`config.mk`:
```
export PLATFORM = ihp-sg13g2
export DESIGN_NAME = midi_msg_tx
export DESIGN_NICKNAME = d
export VERILOG_FILES = /design/src/rtl/midi_msg_tx_pkg.sv /design/src/rtl/midi_msg_tx_len_decode.sv /design/src/rtl/midi_msg_tx.sv
export SDC_FILE = /design/constraint.sdc
export NUM_CORES = 1
export LEC_CHECK = 0
export BUFFER_PORTS_ARGS = -buffer_cell sg13g2_buf_4
export CAP_MARGIN = 0
export CORE_UTILIZATION = 55
export CTS_BUF_LIST = sg13g2_buf_16
export CTS_CLUSTER_DIAMETER = 150
export DETAILED_ROUTE_END_ITERATION = 16
export GPL_TIMING_DRIVEN = 0
export PLACE_DENSITY = 0.8
export SLEW_MARGIN = 25
export SYNTH_ARGS = -nofsm -noshare
export SYNTH_HDL_FRONTEND = slang
export SYNTH_HIERARCHICAL = 1
export SYNTH_SLANG_ARGS = --single-unit
```
`constraint.sdc`:
```
create_clock -name clk -period 1.3 [get_ports clk]
set_input_delay 0.13 -clock clk [delete_from_list [all_inputs] [get_ports clk]]
set_output_delay 0.13 -clock clk [all_outputs]
set_load 0.01 [all_outputs]
```
`src/rtl/midi_msg_tx_pkg.sv`:
```
// Shared definitions for the MIDI message framer and the future receive parser:
// FSM state encoding, MIDI status range constants and a channel-voice helper.
package midi_msg_tx_pkg;

    typedef enum logic [1:0] {
        ST_IDLE       = 2'd0,
        ST_LOAD       = 2'd1,
        ST_WAIT_START = 2'd2,
        ST_WAIT_DONE  = 2'd3
    } tx_state_e;

    localparam logic [7:0] NOTE_OFF = 8'h80;  // first channel-voice status
    localparam logic [7:0] SYS_BASE = 8'hF0;  // first system-common status
    localparam logic [7:0] RT_BASE  = 8'hF8;  // first real-time status

    // Channel-voice messages occupy 0x80..0xEF.
    function automatic logic is_channel_voice(input logic [7:0] status);
        return (status >= NOTE_OFF) && (status < SYS_BASE);
    endfunction

endpackage

```
`src/rtl/midi_msg_tx_len_decode.sv`:
```
// midi_len_decode: maps a MIDI status byte to its total message length
// (status byte included) and flags statuses that cannot start a message.
module midi_len_decode
    import midi_msg_tx_pkg::*;
(
    input  logic [7:0] status_i,
    output logic [1:0] len_o,
    output logic       valid_o
);

    // Length table; undefined system statuses and data bytes are invalid.
    always_comb begin
        len_o   = 2'd0;
        valid_o = 1'b0;
        if (is_channel_voice(status_i)) begin
            valid_o = 1'b1;
            // Program change and channel pressure (0xC0..0xDF) carry one data byte.
            len_o   = (status_i[7:5] == 3'b110) ? 2'd2 : 2'd3;
        end else if (status_i >= RT_BASE) begin
            valid_o = 1'b1;
            len_o   = 2'd1;
        end else if (status_i >= SYS_BASE) begin
            case (status_i)
                8'hF1, 8'hF3: begin valid_o = 1'b1; len_o = 2'd2; end
                8'hF2:        begin valid_o = 1'b1; len_o = 2'd3; end
                8'hF6:        begin valid_o = 1'b1; len_o = 2'd1; end
                default:      begin valid_o = 1'b0; len_o = 2'd0; end
            endcase
        end
    end

endmodule

```
`src/rtl/midi_msg_tx.sv`:
```
// midi_msg_tx: frames one MIDI message per handshake into the byte stream of
// an 8N1 UART transmitter (one-cycle send pulse, busy flag back).
// Optional build macro MIDI_RUNNING_STATUS_EN suppresses a repeated
// channel-voice status byte.
//
// Handshake: a message is taken on any rising clk edge where
// msg_valid & msg_ready; msg_ready is high exactly while the FSM is idle,
// and the msg_* inputs are latched at that edge and may change afterwards.
module midi_msg_tx
    import midi_msg_tx_pkg::*;
#(
    parameter int STALL_LIMIT = 16
) (
    input  logic       clk,
    input  logic       reset,
    input  logic       msg_valid,
    output logic       msg_ready,
    input  logic [7:0] msg_status,
    input  logic [6:0] msg_data1,
    input  logic [6:0] msg_data2,
    output logic [7:0] tx_data,
    output logic       tx_send,
    input  logic       tx_busy,
    output logic       msg_err
);

    localparam int SW = (STALL_LIMIT < 2) ? 1 : $clog2(STALL_LIMIT);

    tx_state_e   state_q;
    logic [7:0]  status_q;
    logic [6:0]  data1_q;
    logic [6:0]  data2_q;
    logic [1:0]  len_q;
    logic [1:0]  idx_q;
    logic [SW-1:0] stall_q;
    logic [7:0]  tx_data_q;
    logic        tx_send_q;
    logic        msg_err_q;

    logic [1:0]  dec_len;
    logic        dec_valid;
    logic [7:0]  cur_byte;
    logic [2:0]  idx_inc_d;
    logic [1:0]  start_idx_d;

    midi_len_decode u_len_decode (
        .status_i (msg_status),
        .len_o    (dec_len),
        .valid_o  (dec_valid)
    );

`ifdef MIDI_RUNNING_STATUS_EN
    logic [7:0] last_status_q;

    // A repeated channel-voice status is implied by the receiver; start at data1.
    always_comb begin
        start_idx_d = 2'd0;
        if (is_channel_voice(msg_status) && (msg_status == last_status_q)) begin
            start_idx_d = 2'd1;
        end
    end

    // Running-status memory: set by channel voice, cleared by system common and aborts.
    always_ff @(posedge clk or posedge reset) begin
        if (reset) begin
            last_status_q <= 8'h00;
        end else if ((state_q == ST_IDLE) && msg_valid) begin
            if (is_channel_voice(msg_status)) begin
                last_status_q <= msg_status;
            end else if ((msg_status >= SYS_BASE) && (msg_status < RT_BASE)) begin
                last_status_q <= 8'h00;
            end
        end else if ((state_q == ST_WAIT_START) && !tx_busy &&
                     (stall_q == SW'(STALL_LIMIT - 1))) begin
            last_status_q <= 8'h00;
        end
    end
`else
    // Without running status every message starts with its status byte.
    always_comb begin
        start_idx_d = 2'd0;
    end
`endif

    // Byte selection for the current index and the index increment.
    always_comb begin
        case (idx_q)
            2'd0:    cur_byte = status_q;
            2'd1:    cur_byte = {1'b0, data1_q};
            default: cur_byte = {1'b0, data2_q};
        endcase
        idx_inc_d = {1'b0, idx_q} + 3'd1;
    end

    // Framing FSM with registered transmitter-side outputs.
    always_ff @(posedge clk or posedge reset) begin
        if (reset) begin
            state_q   <= ST_IDLE;
            status_q  <= 8'h00;
            data1_q   <= 7'h00;
            data2_q   <= 7'h00;
            len_q     <= 2'd0;
            idx_q     <= 2'd0;
            stall_q   <= '0;
            tx_data_q <= 8'h00;
            tx_send_q <= 1'b0;
            msg_err_q <= 1'b0;
        end else begin
            msg_err_q <= 1'b0;
            case (state_q)
                ST_IDLE: begin
                    if (msg_valid) begin
                        status_q <= msg_status;
                        data1_q  <= msg_data1;
                        data2_q  <= msg_data2;
                        if (dec_valid) begin
                            len_q   <= dec_len;
                            idx_q   <= start_idx_d;
                            state_q <= ST_LOAD;
                        end else begin
                            msg_err_q <= 1'b1;
                        end
                    end
                end
                ST_LOAD: begin
                    // Only hand over a byte once the transmitter is free.
                    if (!tx_busy) begin
                        tx_data_q <= cur_byte;
                        tx_send_q <= 1'b1;
                        stall_q   <= '0;
                        state_q   <= ST_WAIT_START;
                    end
                end
                ST_WAIT_START: begin
                    tx_send_q <= 1'b0;
                    if (tx_busy) begin
                        state_q <= ST_WAIT_DONE;
                    end else if (stall_q == SW'(STALL_LIMIT - 1)) begin
                        // Transmitter never acknowledged: drop the rest of the frame.
                        msg_err_q <= 1'b1;
                        idx_q     <= 2'd0;
                        state_q   <= ST_IDLE;
                    end else begin
                        stall_q <= stall_q + 1'b1;
                    end
                end
                ST_WAIT_DONE: begin
                    if (!tx_busy) begin
                        if (idx_inc_d < {1'b0, len_q}) begin
                            idx_q   <= idx_inc_d[1:0];
                            state_q <= ST_LOAD;
                        end else begin
                            idx_q   <= 2'd0;
                            state_q <= ST_IDLE;
                        end
                    end
                end
                default: state_q <= ST_IDLE;
            endcase
        end
    end

    assign msg_ready = (state_q == ST_IDLE);
    assign tx_data   = tx_data_q;
    assign tx_send   = tx_send_q;
    assign msg_err   = msg_err_q;

endmodule

```
==> impl_results.md, run 1 <==
- Post-DRT Antenna Nets: 0
- Clock buffer count from CTS: 9
- Worst Max-Slew Pin Slew: 0.249 ns
- Htree depth: 3
- Non-Filler Instances: between 200 and 250
- Worst r2r dst: tx_data[7]
- #FFs+latches synth: between 40 and 50
- WP buf/inv: 3
- Wire per inst: between 20 and 30 um
- First-pass GRT wire length: around 10000 um
- Hold endpoint: msg_err
- DR DRC count: 0
- Inst Count DP: ~230
- CP required: between 1 and 1.5 ns
- Total wire length: between 6000 and 7000 um
- Antenna violations before repair: 0
- Area grow syn2layout: 29.1%
- Largest net degree at the start of global routing: 9
- Clock share of power: roughly 25%
- Drt pass-1 iters: 4
- Vias in the first global route: approximately 1600
- Switching part of the total: a little over a fifth
- Slew margin rel.: 90.1%
- Outcome: finished, final reports clean
- Number of nets in the layout: around 270
- Die Ht: 117 um
- Top_reg_cell synth: dfrbpq_1
- Post-CTS resize count: 1
- NetSw: approximately 1200 uW
- Fin. max-slew vios: 0
- Tot GR Track Use: 6.83%
- Power Dens Cells: about 1200 nW/um^2
- Most frequent cells in the layout: dfrbpq_1 (42), buf_4 (36), mux2_1 (31)
- Final GP Congestion: between 0.4 and 0.5
- HP Class: in -> reg
- Pins over their fanout limit: 0
- Share of the synthesized area in the top cell type: 55.6%
- Core area: roughly 6500 um^2
- Synth top area cells: dfrbpq_1 (56%), mux2_1 (15%), buf_8 (4.5%), o21ai_1 (3.7%), a21oi_1 (2.9%)
- Final period util: a little over nine tenths
- Die X: about 120 um
- Crit-path max cell delay: around 0.21 ns
- DR WL Metal3: between 2000 and 3000 um
- CP top delay family: buffers and inverters
- Tap Count: 0
- FF/Latch Area: about 2100 um^2
- Vias: about 1500
- Unrepaired setup endpoints after global routing: false
- Crit. End Element: register
- Worst Hold Depth: 3
- Placed Area: about 4300 um^2
- Post-synthesis cell count: ~180
- Ratio of cells with drive above 1 in the final layout: about a quarter
- Reg2Reg Setup Slack: approximately 0.076 ns
- Internal power: about 4500 uW
- Max Cap Viol: 0
- Yosys top cell by area: dfrbpq_1
- Iter 0 DRT Violations: between 40 and 50
- Reg2Reg Depth: 7
- Initial Util: 57.2%
- CTS Root Cell: buf_16
- Syn_area_per_cell: about 21 um^2
- Worst-path fanout max: 8
- Metal4 wire len: 224 um
- Worst vdd ir: 10.1 mV
- Fill cells: between 200 and 300
- Final Hold Fails: 0
- Worst-case clock skew: roughly 0.0027 ns
- Metal2 wire length: between 3000 and 4000 um
- FF-to-FF Start: state_q[0]
- Worst min-delay path startpoint: msg_valid
- Top Layer Used: Metal4
- Hold_buf cts: 0
- Most common cell after layout, fill and taps aside: dfrbpq_1
- CP max stage cell: dfrbpq_1
- Library cells used by synthesis: 26
- DP HPWL: ~5000 um
- Period minus WS final: 1.22 ns
- Syn nets: ~200
- Worst skew pair latency: about 0.16 ns
- Min Hold Slack: 0.159 ns
- CP Cell Sequence: buf_16 > buf_1 > nand2b_1 > nor2_2 > buf_2 > nand3_1 > o21ai_1
- Synthesized area: ~3700 um^2
- Die ar.: ~14000 um^2
- CTS clock-pin slew for the worst setup and hold paths: 0.02 ns
- Finish-stage setup viols: 0
- Sum of negative setup slack: 0 ns
- Sequential share of power: about half
- I/O pins: 37
- Leak: 0.153 uW
- Num Clock Sinks: 42
- PortBufs: 36
- Area of the multi-input gates: 1380 um^2
- Clk buf depth: 2
- YS warnings: 4
- Worst setup SP type: register
- Combinational power share: roughly a quarter
- Register area share after synthesis: a little under three fifths
- Worst path arrival time: between 1 and 1.5 ns
- TritonCTS clock tree: built
- Via-per-instance ratio: slightly above 6
- Fin area: around 4800 um^2
- Highest Clock Rate: 817 MHz
- Diode count: 0
- Setup bufs post-CTS: 0
- Core Rows: 21
- Worst Setup Path Type: reg -> reg
- Gr ovfl total: 0
[worst max-delay path by stage]
stage               startpoint           to  slack, ns  depth (start not counted)
global placement         reset  status_q[4]      -0.06                          2
detailed placement  state_q[0]   tx_data[7]       0.02                          7
global route        state_q[0]   tx_data[7]      0.005                          7
CTS                 state_q[0]   data2_q[5]       0.05                          7
finish              state_q[0]   tx_data[7]       0.08                          7
floorplan                reset   data1_q[0]       0.23                          1
[Yosys cell counts, types with 3 or more instances]
master	instances
nor2_1	9
nand4_1	3
a21oi_1	12
inv_1	8
dfrbpq_1	42
nand3_1	4
buf_8	7
mux2_1	31
nor3_1	3
nor2b_1	9
o21ai_1	15
nand2_1	12
nand2b_1	5
[metal layers]
metal   GRT usage [%]  up-vias
Metal5              0        -
Metal4              0        0
Metal3           10.0       48
Metal2           18.4      655
Metal1              -      776
[stage by stage]
stage,worst slack [ns],util [%],power [uW]
after CTS,0.0458,73.8,5690
after global placement,-0.0569,65.2,4140
final,0.0759,73.8,5680
after global routing,0.00543,73.8,5920
after detailed placement,0.0178,66.9,4250
after floorplan,0.230,-,3740
[flip-flops by register name, summed over array words and instances (netlist names)]
signal    flops
status_q      8
stall_q       4
tx_send       1
idx_q         2
data2_q       7
state_q       2
len_q         2
data1_q       7
msg_err       1
tx_data       8
[cell type report]
cell class                      count  area share [%]
Clock inverter                      6           0.683
Clock buffer                        9            8.54
Sequential cell                    42            43.1
Inverter                            8           0.911
Timing Repair Buffer               51            13.3
Buffer                              9            4.59
Multi-Input combinational cell    118            28.9
[power by group through the flow]
stage | sequential [uW] | combinational (uW) | clock [uW]
2_1_floorplan | 2770 | 971 | 0
3_3_place_gp | 2800 | 1330 | 0
3_5_place_dp | 2830 | 1420 | 0
4_1_cts | 2820 | 1440 | 1430
5_1_grt | 2860 | 1570 | 1490
6_report | 2820 | 1440 | 1420
[worst min-delay path: cells and delay by family]
kind	cells	cell delay [ns]
simple gates	1	0.03
compound gates	1	0.06
buf+inv	1	0.06
[kinds of logic (layout without fill, tap and decap cells)]
| kind of cell | after synthesis | in the layout | synth area share, % |
|---|---|---|---|
| buffers and inverters | 17 | 83 | 7.10 |
| muxes | 33 | 33 | 16.3 |
| AOI/OAI and AO/OA | 32 | 32 | 8.38 |
| and+or+nand+nor | 53 | 53 | 12.7 |
| DFF | 42 | 42 | 55.6 |
No activity file was read; power rests on OpenSTA's default activity.
==> inputs of run 2 (changes only) <==
==> constraint.sdc (replaced) <==
create_clock -name clk -period 1.4 [get_ports clk]
set_input_delay 0.14 -clock clk [delete_from_list [all_inputs] [get_ports clk]]
set_output_delay 0.14 -clock clk [all_outputs]
set_load 0.01 [all_outputs]
==> run 2 against run 1 <==
Net effect:
- register-to-register slack improved by 0.03 ns
- utilization decreased by 0.056 points
- fmax decreased by 5.6%
- critical path type unchanged
- critical endpoint unchanged
- highest routed layer unchanged
==> impl_results.md, run 2 (synthesized netlist as in run 1, its figures left out) <==
- Tot Pwr: ~5300 uW
- Max Cap Viol: 0
- Tot GR Track Use: under 10%
- Worst skew pair latency: 0.16 ns
- Ratio of cells with drive above 1 in the final layout: approximately a quarter
- Core Rows: 21
- Power Dens Cells: ~1100 nW/um^2
- Final Hold Fails: 0
- Placed Area: between 4000 and 5000 um^2
- Final period util: between 90 and 100%
- Internal power: just over 4000 uW
- Core area: around 6500 um^2
- Period minus WS final: ~1.3 ns
- Combinational power share: between 20% and 30%
- Total wire length: approximately 6400 um
- Final GP Congestion: 0.494
- I/O pins: 37
- Most frequent cells in the layout: dfrbpq_1 (42), buf_4 (36), mux2_1 (31)
- FF/Latch Area: about 2100 um^2
- Sequential share of power: around half
- Worst vdd ir: 9.37 mV
- Fin area: 4780 um^2
- First-pass GRT wire length: ~10000 um
- Clock share of power: about a quarter
- Post-route setup slack: 0.103 ns
- Global routing's busiest layer: Metal2
- NetSw: ~1100 uW
- HP Class: in -> reg
- Die ar.: about 14000 um^2
- Fin. max-slew vios: 0
- Worst Max-Slew Pin Slew: around 0.26 ns
- DP HPWL: a little over 5000 um
- Metal2 Resource Use GR: 18.4%
- Htree depth: 3
- Area grow syn2layout: 29.0%
- CP required: 1.42 ns
- Highest Clock Rate: between 700 and 800 MHz
- Hold_buf cts: 0
- Gr ovfl total: 0
- PortBufs: 36
- Worst path arrival time: about 1.3 ns
- Vias in the first global route: 1560
- Die Ht: 117 um
- Outcome: finished, final reports clean
- Post-CTS resize count: 0
- Drt pass-1 iters: 4
- Area of the multi-input gates: 1380 um^2
- Leak: between 0.15 and 0.2 uW
- Setup bufs post-CTS: 0
- Min Hold Slack: 0.164 ns
- CTS Root Cell: buf_16
- Antenna violations before repair: 0
- Most common cell after layout, fill and taps aside: dfrbpq_1
- Post-DRT Antenna Nets: 0
- Switching part of the total: between 20% and 30%
- TritonCTS clock tree: built
- Worst-case clock skew: 0.00315 ns
- Iter 0 DRT Violations: approximately 60
- Slew margin rel.: around nine tenths
- Clock buffer count from CTS: 9
- Initial Util: between 50% and 60%
- Tap Count: 0
- Die X: between 100 and 150 um
- Diode count: 0
- Metal4 Use GR: 0%
- Unrepaired setup endpoints after global routing: false
- Grt Metal3 use: about a tenth
- Pins over their fanout limit: 0
- DR DRC count: 0
- Finish-stage setup viols: 0
- Clk buf depth: 2
- Sum of negative setup slack: 0 ns
- Number of nets in the layout: roughly 270
- CTS clock-pin slew for the worst setup and hold paths: roughly 0.02 ns
- Crit. End Element: register
- Via-per-instance ratio: between 6 and 7
- Vias: approximately 1500
- Fill cells: between 200 and 300
- Worst Setup Path Type: reg -> reg
- Worst-path fanout max: 8
- Wire per inst: 26.4 um
- Worst setup SP type: register
- Num Clock Sinks: 42
- Place WS: between 0.1 and 0.15 ns
- Largest net degree at the start of global routing: 9
-- run 2: final cells by class --
| class | instances | area share, % |
|---|---|---|
| multi-input cells | 118 | 29.0 |
| flip-flops and latches | 42 | 43.1 |
| repair buffers | 51 | 13.2 |
| plain buffers | 9 | 4.60 |
| clock buffers | 9 | 8.55 |
| clock inverters | 6 | 0.684 |
| inverters | 8 | 0.912 |
-- run 2: power groups by stage --
stage          sequential (uW)  combinational [uW]  clock [uW]
2_1_floorplan             2580                 901           0
3_3_place_gp              2600                1240           0
3_5_place_dp              2630                1320           0
4_1_cts                   2620                1330        1330
5_1_grt                   2660                1460        1380
6_report                  2610                1330        1320
-- run 2: path summary, 6_finish.rpt --
kind / start / end / slack (ns) / cells after the start
max: state_q[0] / tx_data[7] / 0.10 / 7
min: msg_valid / msg_err / 0.16 / 3
max reg2reg: state_q[0] / tx_data[7] / 0.10 / 7
min reg2reg: tx_send / tx_send / 0.31 / 2
max in group asynchronous: reset / data1_q[0] / 0.52 / 5
min in group asynchronous: reset / state_q[1] / 0.32 / 3
-- run 2: routing by layer --
metal   wire (um)  share of wire (%)
Metal2       3510                 55
Metal3       2690                 42
Metal5          0                  0
Metal4        215                3.4
-- run 2: per-stage QoR --
| stage | instances | utilization, % |
|---|---|---|
| floorplan | 177 | - |
| global placement | 213 | 65.2 |
| detailed placement | 228 | 66.9 |
| CTS | 243 | 73.7 |
| global route | 243 | 73.7 |
| finish | 243 | 73.7 |
-- run 2: critical path, cell delays in order, from the launching register on --
cell and delay (ns):
dfrbpq_1 0.21, buf_16 0.09, buf_1 0.15, nand2b_1 0.20, nor2_2 0.09, buf_1 0.22
nand3_1 0.14, o21ai_1 0.07
==> inputs of run 3 (changes only) <==
--- a/config.mk
+++ b/config.mk
@@ -7,12 +7,12 @@
 export LEC_CHECK = 0
 export BUFFER_PORTS_ARGS = -buffer_cell sg13g2_buf_4
 export CAP_MARGIN = 0
-export CORE_UTILIZATION = 55
+export CORE_UTILIZATION = 56
 export CTS_BUF_LIST = sg13g2_buf_16
 export CTS_CLUSTER_DIAMETER = 150
 export DETAILED_ROUTE_END_ITERATION = 16
 export GPL_TIMING_DRIVEN = 0
-export PLACE_DENSITY = 0.8
+export PLACE_DENSITY = 0.81
 export SLEW_MARGIN = 25
 export SYNTH_ARGS = -nofsm -noshare
 export SYNTH_HDL_FRONTEND = slang
==> run 3 against run 2 <==
Net effect:
- utilization rose by 0.96 points
- largest power group unchanged
- critical endpoint is now data2_q[3]
- sequential power about the same
- total power is essentially flat
==> impl_results.md, run 3 (synthesized netlist as in run 1, its figures left out) <==
- Gr ovfl total: 0
- Pins over their fanout limit: 0
- Setup bufs post-CTS: 0
- Core Rows: 21
- Tap Count: 0
- Num Clock Sinks: 42
- Worst Hold Depth: 3
- Iter 0 DRT Violations: around 110
- Worst Max-Slew Pin Slew: roughly 0.24 ns
- CTS Root Cell: buf_16
- Slew margin rel.: 90.3%
- Hold endpoint: msg_err
- Hold_buf cts: 0
- Highest Clock Rate: 748 MHz
- Die ar.: 13500 um^2
- Worst skew pair latency: 0.16 ns
- Final GP Congestion: about 0.48
- Worst Setup Path Type: reg -> reg
- First-pass GRT wire length: slightly above 10000 um
- HP Class: in -> reg
- Diode count: 0
- Worst setup SP type: register
- Die X: about 120 um
- Vias in the first global route: approximately 1600
- Tot GR Track Use: ~7%
- Wire per inst: about 26 um
- Largest net degree at the start of global routing: 9
- Crit. End Element: register
- CP required: 1.44 ns
- Most common cell after layout, fill and taps aside: dfrbpq_1
- PortBufs: 36
- Via-per-instance ratio: around 5.9
- CP dominant cell by count: buf_8
- Clock buffer count from CTS: 9
- Number of nets in the layout: 265
- Area grow syn2layout: 29.1%
- Worst r2r dst: data2_q[3]
- Die Ht: about 120 um
- FF-to-FF Start: state_q[0]
- I/O pins: 37
- DP HPWL: 4940 um
- Antenna violations before repair: 0
- Worst vdd ir: 5.66 mV
- Final Hold Fails: 0
- Worst min-delay path startpoint: msg_valid
- Post-DRT Antenna Nets: 0
- Worst-path fanout max: 8
- Drt pass-1 iters: 4
- Total wire length: 6400 um
- Htree depth: 3
- CP max stage cell: dfrbpq_1
- Fill cells: between 200 and 300
- Tot Pwr: between 5000 and 6000 uW
- TritonCTS clock tree: built
- Fin. max-slew vios: 0
- Reg2Reg Setup Slack: ~0.063 ns
- CP top delay family: buffers and inverters
- Leak: 0.147 uW
- Unrepaired setup endpoints after global routing: false
- WP buf/inv: 5
- Initial Util: 57.9%
- Power Dens Cells: ~1100 nW/um^2
- Ratio of cells with drive above 1 in the final layout: a little over a quarter
- Finish-stage setup viols: 0
- Reg2Reg Depth: 8
- Max Cap Viol: 0
- Most frequent cells in the layout: dfrbpq_1 (42), buf_4 (36), mux2_1 (31)
- Worst path arrival time: 1.38 ns
- DR DRC count: 0
- Period minus WS final: between 1 and 1.5 ns
- Crit-path max cell delay: approximately 0.20 ns
- Outcome: finished, final reports clean
- CP Cell Sequence: buf_16 > buf_1 > nor2_2 > and2_1 > buf_8 > buf_8 > buf_2 > mux2_1
- Final period util: 95.5%
- Worst-case clock skew: 0.00320 ns
- Vias: 1433
- Place WS: -0.0286 ns
- Clk buf depth: 2
- Post-route setup slack: around 0.063 ns
- CTS clock-pin slew for the worst setup and hold paths: 0.02 ns
- Core area: roughly 6400 um^2
==> run 3: cell count changes in the layout (fill, tap and decap cells not counted) <==
cell and change:
buf_1 -3, buf_2 +3
==> run 3: how the worst max path moves through the flow <==
stage               slack, ns     endpoint        from  depth (start not counted)
finish                   0.06   data2_q[3]  state_q[0]                          8
CTS                      0.06   tx_data[4]  state_q[0]                          6
floorplan                0.32   data1_q[0]       reset                          1
detailed placement      -0.03   data2_q[4]  state_q[0]                          8
global route             0.02   data2_q[4]  state_q[0]                          8
global placement         0.02  status_q[4]       reset                          2
==> run 3: repair_timing <==
| action | 4_1_cts | 5_1_grt |
|---|---|---|
| setup endpoints to repair | 14 | 8 |
| gates cloned | 0 | 0 |
| resized for setup | 2 | 1 |
==> run 3: layout make-up <==
cell class / instances / area (um^2) / area share [%]
clock buffers: 9 / 408 / 8.54
plain buffers: 9 / 220 / 4.59
repair buffers: 51 / 637 / 13.3
clock inverters: 6 / 32.7 / 0.683
flip-flops and latches: 42 / 2060 / 43.0
multi-input cells: 118 / 1380 / 28.9
inverters: 8 / 43.5 / 0.911
==> run 3: layer usage <==
layer	track usage [%]	vias up	wire (um)
Metal2	18.9	632	3710
Metal1	-	777	-
Metal3	9.88	24	2550
Metal4	0.245	0	137
Metal5	0	-	0
==> run 3: stage by stage <==
stage / instances / TNS, ns / hold slack [ns] / util, % / cell area, um^2
floorplan: 177 / 0 / 0.245 / - / 3700
global placement: 213 / 0 / 0.283 / 66.0 / 4230
detailed placement: 228 / -0.233 / 0.294 / 67.7 / 4330
CTS: 243 / 0 / 0.156 / 74.7 / 4780
global route: 243 / 0 / 0.157 / 74.7 / 4780
finish: 243 / 0 / 0.164 / 74.7 / 4780
==> run 3: power breakdown <==
part	switching [uW]	internal [uW]
clock	390	946
sequential	217	2390
combinational	516	807
==> run 3: tightest hold or removal path, cell delays in order <==
cell and delay (ns):
buf_4 0.06, nand2_1 0.03, o21ai_1 0.05
